**src/rtl/qcl_pipe_pkg.sv**
```systemverilog
// Shared constants and helpers for the elastic pipeline.
package qcl_pipe_pkg;

   // Receive FIFO fill level at or below which upstream is allowed to send.
   localparam int unsigned ready_thresh_c = 2;

   // The receive FIFO must absorb every word that is already in flight when
   // the ready threshold is crossed. That is one forward trip plus one
   // backward trip, plus margin.
   function automatic int unsigned fifo_depth_f(input int unsigned stages);
      return 2 * stages + 4;
   endfunction

endpackage

```
**src/rtl/qcl_pipe_elastic_fifo.sv**
```systemverilog
// First-word-fall-through receive FIFO. The depth need not be a power of two.
// A push into a full FIFO is dropped, unless a pop happens in the same cycle,
// and the sticky overflow flag is set.
module qcl_pipe_elastic_fifo #(
   parameter int width_p = 32,
   parameter int depth_p = 8
) (
   input  logic                             clk_i,
   input  logic                             reset_n_i,
   input  logic                             push_i,
   input  logic [width_p-1:0]               push_data_i,
   input  logic                             pop_i,
   output logic                             valid_o,
   output logic [width_p-1:0]               data_o,
   output logic [$clog2(depth_p+1)-1:0]     count_o,
   output logic                             overflow_o
);

   localparam int ptr_w = (depth_p > 1) ? $clog2(depth_p) : 1;
   localparam int cnt_w = $clog2(depth_p + 1);
   localparam logic [ptr_w-1:0] last_ptr_c = ptr_w'(depth_p - 1);
   localparam logic [cnt_w-1:0] full_c     = cnt_w'(depth_p);

   logic [width_p-1:0] mem_r [depth_p];
   logic [ptr_w-1:0]   wr_ptr_r;
   logic [ptr_w-1:0]   rd_ptr_r;
   logic [cnt_w-1:0]   count_r;
   logic               overflow_r;
   logic               pop;
   logic               full;
   logic               wr_en;

   function automatic logic [ptr_w-1:0] ptr_inc(input logic [ptr_w-1:0] p);
      return (p == last_ptr_c) ? '0 : p + ptr_w'(1);
   endfunction

   assign valid_o    = (count_r != '0);
   assign data_o     = mem_r[rd_ptr_r];
   assign count_o    = count_r;
   assign overflow_o = overflow_r;
   assign pop        = pop_i & valid_o;
   assign full       = (count_r == full_c);
   // When the FIFO is full, a same-cycle pop frees the head slot. The write
   // pointer equals the read pointer in that case, so the new word lands in
   // the slot being vacated.
   assign wr_en      = push_i & (~full | pop);

   // Pointers, occupancy and the sticky overflow flag.
   always_ff @(posedge clk_i or negedge reset_n_i) begin
      if (!reset_n_i) begin
         wr_ptr_r   <= '0;
         rd_ptr_r   <= '0;
         count_r    <= '0;
         overflow_r <= 1'b0;
      end else begin
         if (wr_en) wr_ptr_r <= ptr_inc(wr_ptr_r);
         if (pop)   rd_ptr_r <= ptr_inc(rd_ptr_r);
         case ({wr_en, pop})
            2'b10:   count_r <= count_r + cnt_w'(1);
            2'b01:   count_r <= count_r - cnt_w'(1);
            default: count_r <= count_r;
         endcase
         if (push_i & full & ~pop) overflow_r <= 1'b1;
      end
   end

   // Storage array. It is not reset because the pointers qualify every read.
   always_ff @(posedge clk_i) begin
      if (wr_en) mem_r[wr_ptr_r] <= push_data_i;
   end

endmodule

```
**src/rtl/qcl_pipe_elastic.sv**
```systemverilog
// Elastic pipeline. A registered forward chain carries {valid,data} and a
// registered backward chain carries ready. The receive FIFO at the far end is
// deep enough to soak up every word still in flight when it asserts
// back-pressure. No input reaches any output combinationally.
module qcl_pipe_elastic
   import qcl_pipe_pkg::*;
#(
   parameter int width_p  = 32,
   parameter int stages_p = 2
) (
   input  logic               clk_i,
   input  logic               reset_n_i,
   input  logic               valid_i,
   input  logic [width_p-1:0] data_i,
   output logic               ready_o,
   output logic               valid_o,
   output logic [width_p-1:0] data_o,
   input  logic               ready_i,
   output logic               overflow_o
);

   localparam int depth_c = int'(fifo_depth_f(stages_p));
   localparam int cnt_w   = $clog2(depth_c + 1);

   logic [stages_p-1:0] fwd_valid_r;
   logic [width_p-1:0]  fwd_data_r [stages_p];
   logic [stages_p-1:0] bwd_ready_r;
   logic [cnt_w-1:0]    fifo_count;
   logic                xfer;
   logic                ready_int;

   assign ready_o   = bwd_ready_r[stages_p-1];
   assign xfer      = valid_i & ready_o;
   assign ready_int = (fifo_count <= cnt_w'(ready_thresh_c));

   // Valid and ready chains. These bits are reset so that no bubble or
   // stale ready survives a reset.
   always_ff @(posedge clk_i or negedge reset_n_i) begin
      if (!reset_n_i) begin
         fwd_valid_r <= '0;
         bwd_ready_r <= '0;
      end else begin
         fwd_valid_r[0] <= xfer;
         bwd_ready_r[0] <= ready_int;
         for (int i = 1; i < stages_p; i++) begin
            fwd_valid_r[i] <= fwd_valid_r[i-1];
            bwd_ready_r[i] <= bwd_ready_r[i-1];
         end
      end
   end

   // Forward data chain. It is not reset, and a stage loads only when the
   // stage feeding it holds a real word.
   always_ff @(posedge clk_i) begin
      if (xfer) fwd_data_r[0] <= data_i;
      for (int i = 1; i < stages_p; i++) begin
         if (fwd_valid_r[i-1]) fwd_data_r[i] <= fwd_data_r[i-1];
      end
   end

   qcl_pipe_elastic_fifo #(
      .width_p (width_p),
      .depth_p (depth_c)
   ) u_fifo (
      .clk_i       (clk_i),
      .reset_n_i   (reset_n_i),
      .push_i      (fwd_valid_r[stages_p-1]),
      .push_data_i (fwd_data_r[stages_p-1]),
      .pop_i       (ready_i),
      .valid_o     (valid_o),
      .data_o      (data_o),
      .count_o     (fifo_count),
      .overflow_o  (overflow_o)
   );

endmodule

```
**config.mk**
```make
export PLATFORM = asap7
export DESIGN_NAME = qcl_pipe_elastic
export DESIGN_NICKNAME = d
export VERILOG_FILES = /design/src/rtl/qcl_pipe_pkg.sv /design/src/rtl/qcl_pipe_elastic_fifo.sv /design/src/rtl/qcl_pipe_elastic.sv
export SDC_FILE = /design/constraint.sdc
export NUM_CORES = 1
export LEC_CHECK = 0
export BUFFER_PORTS_ARGS = -buffer_cell BUFx2_ASAP7_75t_R
export CORE_MARGIN = 1.2
export CORE_UTILIZATION = 56
export CORNER = BC
export CTS_CLUSTER_DIAMETER = 8
export DETAILED_ROUTE_END_ITERATION = 7
export MAX_ROUTING_LAYER = M5
export PLACE_DENSITY = 0.76
export SKIP_CTS_REPAIR_TIMING = 1
export SLEW_MARGIN = 5
export SYNTH_ARGS = -nofsm -noshare
export SYNTH_HDL_FRONTEND = slang
export SYNTH_SLANG_ARGS = --single-unit
```
**constraint.sdc**
```tcl
# times in ps, capacitances in fF
create_clock -name clk_i -period 230 [get_ports clk_i]
set_input_delay 23 -clock clk_i [delete_from_list [all_inputs] [get_ports clk_i]]
set_output_delay 23 -clock clk_i [all_outputs]
set_load 2 [all_outputs]
```
==> flow_summary.ini, run 1 <==
[worst_setup_path]
rr_endpoint = u_fifo.mem_r[7][16]$_DFFE_PP_
cpPeakStageDelay_ps = 56
reg2reg_depth = 7
worstPathMaxFanout = 57
r2r_slack_ps = 15
critPathKind = reg -> out
slowest_stage = OA211x2
rr_startpoint = u_fifo.count_o[0]$_DFFE_PN0P_
cp.arrival_ps = 293
cp_num_buf_inv = 2
crit_family = compound AO/OA/AOI/OAI gates
startpoint_type = flop
startpoint = u_fifo.rd_ptr_r[0]$_DFFE_PN0P_
cp_cell_sequence = BUFx10, OA211x2, OR3x1, OA21x2, BUFx3
critical_path_required_ps = 207
endpoint_kind = primary output

[synth]
syn-cell-area_sq_um = 225
yosysWarningCount = 1
netlist_instances = 1674
synth_cell_types = 31
async_reset_ff_share_pct = 4.48
synth_comb_area_leader = compound AO/OA/AOI/OAI gates
ys_seq_area_share_pct = 44.0
synth_fa_ha_area_share_pct = 0.0907
synth-simple-area-share_pct = 19.0
avgSynthCellArea_sq_um = 0.135
ys.flop_type = DFFHQNx1
synth-seq-cells = 335
synth_compound_area_share_pct = 27.6
synthXorXnorAreaFrac_pct = 0.427

[clock_tree]
cts_buffer_depth = 3
clock_latency_ps = 76
path_clk_slew_ps = 13
clock_sinks = 335
cts-root-buf = BUFx4
cts_tree = built
cts_made_buffers = 39
cts.htree.levels = 2

[status]
run_status = complete, but fails checks
violations = negative setup slack

[sta]
layout_min_cycle_time_ps = 316
rsz0062_at_grt = true
holdWs_ps = 3.89
tns_ps = -1950
slew_violations = 0
period_share_pct = 137
finalClockSkew_ps = 6.08
maxSlewHeadroom_pct = 60.0
timing.final.ws_setup_ps = -85.6
hold_viol_final = 0
setup_viol = 32
worst_slew_pin_slew_ps = 128
timing.fmax_mhz = 3170

[worst_hold_path]
min_path_type = in -> reg
whs_path_depth = 5
holdPathEnd = u_fifo.count_o[2]$_DFFE_PN0P_
hp-start = ready_i

[global_routing]
grt_overflow_total = 0
grt_max_degree = 58
track_usage_pct = 13.8
grt_pass1_vias = 13000
grt_pass1_wl_mm = 6.98

[routing]
vias = 15300
drt-initial-drc-count = 364
route.detailed.drc = 0
dr.pass1.iters = 4
via_per_inst = 7.54
ant_nets = 0
wl_per_cell_um = 2.39
routed_wl_mm = 4.83

[placement]
gp_congestion = 0.610
dp_hpwl_mm = 3.01
io_buffers = 70

[die]
rows = 73
coreArea_sq_um = 394
fp.dieW_um = 22.5
io_pins = 71
die_y_um = 22.5
die-area_sq_um = 504
initial_core_util_pct = 57.2

[pwr]
p_leak_uw = 0.157
peakVddDrop_uv = 15800
power_density_nw_per_um2 = 50900

[job]
cap_violations = 0

[layout]
fillers = 1988
antennaDiodeCount = 0
nNetsFinal = 1895
area_growth_pct = 11.9
drive_above_1_share_pct = 38.0
-- routing by layer --
layer | vias up | wire length, um | track usage (%)
M5 | 0 | 87 | 1.82
M7 | - | 0 | -
M3 | 870 | 2290 | 19.7
M6 | 0 | 0 | -
M2 | 8343 | 1950 | 27.3
M1 | 5955 | - | -
M4 | 108 | 513 | 3.06
-- synth_stat cells (4+ instances only) --
library cell	number	area, sq um
AND2x2	72	6.30
AND3x1	134	11.7
AO21x1	69	6.04
AOI21x1	232	27.1
BUFx2	109	7.95
BUFx3	23	2.01
BUFx4f	10	1.17
BUFx6f	25	3.65
DFFASRHQNx1	15	5.69
DFFHQNx1	320	93.3
INVx1	114	4.99
NAND2x1	160	14.0
NAND2x2	4	0.583
NOR2x1	36	3.15
OA211x2	103	12.0
OA21x2	127	13.0
OAI21x1	34	3.97
OR2x2	33	2.89
OR3x1	38	3.32
XNOR2x2	5	0.802
-- power breakdown --
group          switching (uW)  internal [uW]  leakage, uW
Sequential               1120           4150       0.0470
Combinational            2700           3120        0.103
Clock                     771            969      0.00762
Total                    4590           8250        0.157
-- placed cells by master, fill, tap and decap left out, types with 33 or more instances in the layout --
cell type	Yosys	routed
DFFHQNx1	320	320
OA211x2	103	103
INVx1	114	114
OR2x2	33	33
NOR2x1	36	36
BUFx3	23	73
BUFx2	109	192
OA21x2	127	127
NAND2x1	160	156
AOI21x1	232	232
AND2x2	72	72
AO21x1	69	69
OAI21x1	34	34
BUFx8	1	38
OR3x1	38	38
AND3x1	134	134
-- kinds of logic after synthesis --
| family | after synthesis |
|---|---|
| compound gates | 566 |
| xor+xnor | 6 |
| fa+ha+maj | 1 |
| buf+inv | 283 |
| flops | 335 |
| other cells | 1 |
| simple gates | 482 |
-- stage by stage --
stage | instances | util (%) | cell area, sq um | power [uW] | setup slack (ps)
after floorplan | 1688 | - | 226 | 9750 | 23.2
after global placement | 1800 | 57.7 | 227 | 10400 | 19.2
after detailed placement | 1800 | 57.7 | 227 | 10500 | 18.9
after CTS | 1863 | 60.0 | 236 | 12200 | -63.1
after global routing | 2026 | 64.0 | 252 | 13200 | -84.6
final | 2026 | 64.0 | 252 | 12800 | -85.6
-- worst register-to-register path, stage delays in order (launching register included) --
cell         delay [ps]
DFFASRHQNx1          48
BUFx3                20
BUFx3                14
AND3x1               26
AOI21x1              15
BUFx6f               21
NAND2x1              45
OA21x2               18
-- final cells by class --
class | count | area, sq um | area share (%)
Tap cell | 146 | 4.26 | 1.69
Tie cell | 15 | 0.656 | 0.260
Clock buffer | 61 | 9.03 | 3.58
Inverter | 115 | 5.16 | 2.05
Clock inverter | 2 | 0.117 | 0.0463
Sequential cell | 335 | 99.0 | 39.3
Multi-Input combinational cell | 1055 | 106 | 42.2
Timing Repair Buffer | 297 | 27.4 | 10.9
-- flip-flops by register name, summed over array words and instances (netlist names) --
register           cells
u_fifo.overflow_o      1
fwd_valid_r            2
u_fifo.wr_ptr_r        3
u_fifo.count_o         4
u_fifo.rd_ptr_r        3
u_fifo.mem_r         256
bwd_ready_r            2
fwd_data_r            64
-- how the worst max path moves through the flow --
stage | to | depth (start not counted)
after floorplan | u_fifo.count_o[2]$_DFFE_PN0P_ | 7
after global placement | data_o[5] | 7
after detailed placement | u_fifo.mem_r[4][29]$_DFFE_PP_ | 5
after CTS | data_o[8] | 6
after global routing | data_o[24] | 5
final | data_o[24] | 5
No activity file was read; power rests on OpenSTA's default activity.
==> run 2, diff against run 1 <==
BUFFER_PORTS_ARGS = -buffer_cell BUFx4_ASAP7_75t_R   (was -buffer_cell BUFx2_ASAP7_75t_R)
RECOVER_POWER = 50   (was not set)
==> run 2 against run 1 <==
Against the previous run:
- the run still ends with negative setup slack unresolved
- global-route usage about the same
- setup slack better by 26 ps
- core utilization increased by 0.71 points
- die area stayed put
- combinational power increased by 3%
- flip-flop and latch count did not move
- final cell count rose by 0.99%
- clock skew fell by 0.85 ps
- critical path type unchanged
- largest power group unchanged
==> flow_summary.ini, run 2 (same netlist as run 1, synthesis figures left out) <==
[sta]
tns_ps = -1804
timing.fmax_mhz = 3450
timing.final.ws_setup_ps = -59.6
setup_viol = 68
layout_min_cycle_time_ps = 290
period_share_pct = 126
worst_slew_pin_slew_ps = 110
hold_viol_final = 0
slew_violations = 0
finalClockSkew_ps = 5.23
maxSlewHeadroom_pct = 65.5
rsz0062_at_grt = true

[worst_setup_path]
cp_num_buf_inv = 3
cp.arrival_ps = 267
worstPathMaxFanout = 23
startpoint = u_fifo.rd_ptr_r[1]$_DFFE_PN0P_
rr_endpoint = u_fifo.mem_r[2][17]$_DFFE_PP_
cp_cell_sequence = BUFx6f, BUFx10, OA211x2, OR3x1, OA21x2, BUFx4
cp-endpoint = data_o[2]
endpoint_kind = primary output
cpPeakStageDelay_ps = 48
r2r_slack_ps = -5
crit_family = buffers and inverters
crit_cells = 6
rr_startpoint = u_fifo.count_o[1]$_DFFE_PN0P_
critical_path_required_ps = 207
slowest_stage = DFFASRHQNx1
critPathKind = reg -> out
reg2reg_depth = 6
startpoint_type = flop

[pwr]
clockPowerShare_pct = 13.3
p_sw_share_pct = 35.4
power_density_nw_per_um2 = 51000
peakVddDrop_uv = 13200
p_leak_uw = 0.160
p_comb_share_pct = 46.2
p_int_uw = 8390
p_sw_uw = 4600
power_frac_seq_pct = 40.5

[routing]
drt-initial-drc-count = 352
routed_wl_mm = 4.80
m2Wirelength_mm = 1.94
vias = 15500
wl_m3_mm = 2.25
via_per_inst = 7.58
ant_nets = 0
dr.pass1.iters = 4
route.detailed.drc = 0
wl_m4_um = 501
wl_per_cell_um = 2.35

[die]
initial_core_util_pct = 57.2
die_y_um = 22.5
io_pins = 71
coreArea_sq_um = 394
rows = 73
fp.dieW_um = 22.5
die-area_sq_um = 504

[job]
cap_violations = 0

[layout]
area_growth_pct = 13.1
antennaDiodeCount = 0
largest_register_ffs = 256
fillers = 1918
final_common_cell = DFFHQNx1
drive_above_1_share_pct = 38.7
layout_common_cells = 320 x DFFHQNx1, 232 x AOI21x1, 165 x BUFx2
top_register = u_fifo.mem_r
nNetsFinal = 1914

[global_routing]
grt_max_degree = 47
grt_pass1_vias = 13300
grt_overflow_total = 0
track_usage_pct = 13.8
grt_pass1_wl_mm = 7.00

[clock_tree]
cts_tree = built
cts-root-buf = BUFx4
path_clk_slew_ps = 13
clock_sinks = 335
cts.htree.levels = 2
cts_made_buffers = 40
cts_buffer_depth = 3
clock_latency_ps = 75

[status]
violations = negative setup slack
run_status = complete, but fails checks

[placement]
dp_hpwl_mm = 3.04
io_buffers = 70
preCtsSetupSlack_ps = 16.0
gp_congestion = 0.627

[worst_hold_path]
min_path_type = in -> reg
run 2: how the worst min path moves through the flow:
stage / end / slack [ps] / cells past startpoint / startpoint
finish: fwd_valid_r[0]$_DFF_PN0_ / 5 / 4 / valid_i
detailed placement: bwd_ready_r[1]$_DFF_PN0_ / 32 / 1 / bwd_ready_r[0]$_DFF_PN0_
global placement: bwd_ready_r[0]$_DFF_PN0_ / 32 / 1 / reset_n_i
global route: fwd_valid_r[0]$_DFF_PN0_ / 0.9 / 4 / valid_i
CTS: u_fifo.rd_ptr_r[2]$_DFFE_PN0P_ / -52 / 1 / reset_n_i
floorplan: bwd_ready_r[0]$_DFF_PN0_ / 6 / 0 / reset_n_i
run 2: metrics by stage:
stage / cells / total power [uW] / hold WS [ps] / cell area, sq um / utilization (%)
floorplan: 1688 / 9750 / 6.10 / 226 / -
global placement: 1803 / 10600 / 32.2 / 230 / 58.4
detailed placement: 1803 / 10700 / 31.8 / 230 / 58.4
CTS: 1868 / 12400 / -51.9 / 239 / 60.7
global route: 2046 / 13400 / 0.898 / 255 / 64.7
finish: 2046 / 13000 / 5.25 / 255 / 64.7
run 2: area by class of cell:
class,count,area (sq um),share of cell area [%]
Inverter,115,5.09,2.00
Tap cell,146,4.26,1.67
Clock buffer,62,8.91,3.50
Multi-Input combinational cell,1055,106,41.7
Sequential cell,335,99.0,38.9
Tie cell,15,0.656,0.258
Clock inverter,3,0.219,0.0859
Timing Repair Buffer,315,30.3,11.9
run 2: tightest hold or removal path, delay by kind of cell:
family / cells / cell delay (ps)
buf+inv: 3 / 40
simple gates: 1 / 24
run 2: layer usage:
metal  global-route usage, %  up-vias  part of all wire, %
M1                         -     5995                    -
M2                      27.4     8440                   40
M3                      19.8      951                   47
M4                      2.50      116                   10
M5                      2.30        0                  2.3
M6                         -        0                    0
M7                         -        -                    0
run 2: power groups by stage:
stage	combinational [uW]	clock, uW	sequential (uW)
global placement	5290	0	5330
CTS	5350	1740	5260
floorplan	4870	0	4880
global route	6240	1810	5320
detailed placement	5340	0	5340
finish	6000	1730	5260
==> run 3, diff against run 2 <==
BUFFER_PORTS_ARGS = not set   (was -buffer_cell BUFx4_ASAP7_75t_R)
DONT_BUFFER_PORTS = 1   (was not set)
PLACE_DENSITY = 0.74   (was 0.76)
==> run 3 against run 2 <==
Against the previous run:
- the flow still finishes with violations (negative setup slack)
- sequential power hardly changed
- core utilization down 0.62 points
- via count up 0.25%
- final cell count fell by 2.0%
- worst hold slack improved by 0.38 ps
- clock skew increased by 1.3 ps
- first-iteration DRC count down 22%
- routed wire length up 5.1%
- fmax grew 4.7%
- largest cell class unchanged
- largest power group unchanged
==> flow_summary.ini, run 3 (same netlist as run 1, synthesis figures left out) <==
[global_routing]
grt_pass1_wl_mm = 6.94
grt_max_degree = 80
grt_pass1_vias = 12900
grt_overflow_total = 0
track_usage_pct = 13.9

[routing]
dr.pass1.iters = 4
drt-initial-drc-count = 274
wl_per_cell_um = 2.52
routed_wl_mm = 5.05
route.detailed.drc = 0
vias = 15500
via_per_inst = 7.75
ant_nets = 0

[layout]
nNetsFinal = 1870
final_cells = 2005
largest_register_ffs = 256
antennaDiodeCount = 0
top_register = u_fifo.mem_r
final_common_cell = DFFHQNx1
drive_above_1_share_pct = 38.0
layout_common_cells = 320 x DFFHQNx1, 232 x AOI21x1, 194 x BUFx2
finalInstanceArea_sq_um = 252
area_growth_pct = 12.1
fillers = 1912

[clock_tree]
cts-root-buf = BUFx4
cts_buffer_depth = 3
path_clk_slew_ps = 12
cts.htree.levels = 2
cts_made_buffers = 39
cts_tree = built
clock_latency_ps = 76
clock_sinks = 335

[pwr]
p_leak_uw = 0.158
p_comb_share_pct = 45.0
p_sw_uw = 4630
peakVddDrop_uv = 13800
power_frac_seq_pct = 41.0
clockPowerShare_pct = 14.1
power_density_nw_per_um2 = 50900
p_int_uw = 8220
p_sw_share_pct = 36.0

[placement]
dp_hpwl_mm = 2.88
place_area_sq_um = 223
io_buffers = 0
preCtsSetupSlack_ps = 11.1
place_inst = 1728
gp_congestion = 0.604

[die]
coreArea_sq_um = 394
io_pins = 71
die_y_um = 22.5
initial_core_util_pct = 57.2
die-area_sq_um = 504
rows = 73
fp.dieW_um = 22.5

[worst_setup_path]
startpoint_type = flop
cp.arrival_ps = 254
critical_path_required_ps = 207
critPathKind = reg -> out
r2r_slack_ps = -0.4
worstPathMaxFanout = 6
endpoint_kind = primary output
reg2reg_depth = 7

[sta]
maxSlewHeadroom_pct = 69.7
period_share_pct = 120
rsz0062_at_grt = true
setup_viol = 34
hold_viol_final = 0
slew_violations = 0
finalClockSkew_ps = 6.52
timing.final.ws_setup_ps = -46.7
layout_min_cycle_time_ps = 277
worst_slew_pin_slew_ps = 97.0
timing.fmax_mhz = 3610
tns_ps = -1290

[status]
violations = negative setup slack
run_status = complete, but fails checks

[worst_hold_path]
whs_path_depth = 4
min_path_type = in -> reg

[job]
cap_violations = 0
[run 3: cell count changes in the layout (fill, tap and decap cells not counted), moves of 2 or more]
cell and change:
BUFx12 -2, BUFx4 -59, BUFx4f -4, BUFx10 -2, BUFx24 +5, NAND2x2 +11, NAND2x1 -11, BUFx2 +29
BUFx6f -9, BUFx16f +5, BUFx3 -2
[run 3: path summary, 6_finish.rpt]
kind                                             endpoint                           start
min in group asynchronous        bwd_ready_r[0]$_DFF_PN0_                       reset_n_i
setup / recovery                               data_o[12]  u_fifo.rd_ptr_r[0]$_DFFE_PN0P_
max in group asynchronous  u_fifo.rd_ptr_r[2]$_DFFE_PN0P_                       reset_n_i
hold reg to reg                  bwd_ready_r[1]$_DFF_PN0_        bwd_ready_r[0]$_DFF_PN0_
hold / removal                   fwd_valid_r[0]$_DFF_PN0_                         valid_i
setup reg to reg               fwd_data_r[0][5]$_DFFE_PP_        bwd_ready_r[1]$_DFF_PN0_
[run 3: critical path, cell delays in order, from the launching register on]
cell	delay (ps)
DFFASRHQNx1	46
BUFx3	23
BUFx12f	15
BUFx12f	18
BUFx6f	13
OA211x2	21
OR3x1	20
OA21x2	15
[run 3: per-layer routing]
| metal | GRT usage (%) | vias to the layer above | wire length, um |
|---|---|---|---|
| M1 | - | 5911 | - |
| M2 | 26.2 | 8484 | 1920 |
| M3 | 20.7 | 1013 | 2430 |
| M4 | 2.93 | 132 | 589 |
| M5 | 2.26 | 0 | 110 |
| M6 | - | 0 | 0 |
| M7 | - | - | 0 |
[run 3: layout make-up]
type / instances / area [sq um] / area share, %
Tap cell: 146 / 4.26 / 1.69
Tie cell: 15 / 0.656 / 0.260
Inverter: 115 / 5.07 / 2.01
Sequential cell: 335 / 99.0 / 39.2
Multi-Input combinational cell: 1055 / 107 / 42.4
Clock buffer: 66 / 9.55 / 3.79
Timing Repair Buffer: 272 / 26.6 / 10.6
Clock inverter: 1 / 0.0729 / 0.0289
[run 3: power by group through the flow]
| stage | clock, uW | combinational [uW] | sequential, uW |
|---|---|---|---|
| floorplan | 0 | 4870 | 4880 |
| detailed placement | 0 | 4940 | 5320 |
| global placement | 0 | 4890 | 5310 |
| CTS | 1810 | 4950 | 5250 |
| finish | 1810 | 5780 | 5270 |
| global route | 1880 | 6000 | 5330 |
[run 3: stage by stage]
step	util [%]	hold slack (ps)	power [uW]
after floorplan	-	6.10	9750
after global placement	56.6	6.82	10200
after detailed placement	56.6	6.93	10300
after CTS	59.0	-74.8	12000
after global routing	64.1	1.85	13200
final	64.1	5.63	12900
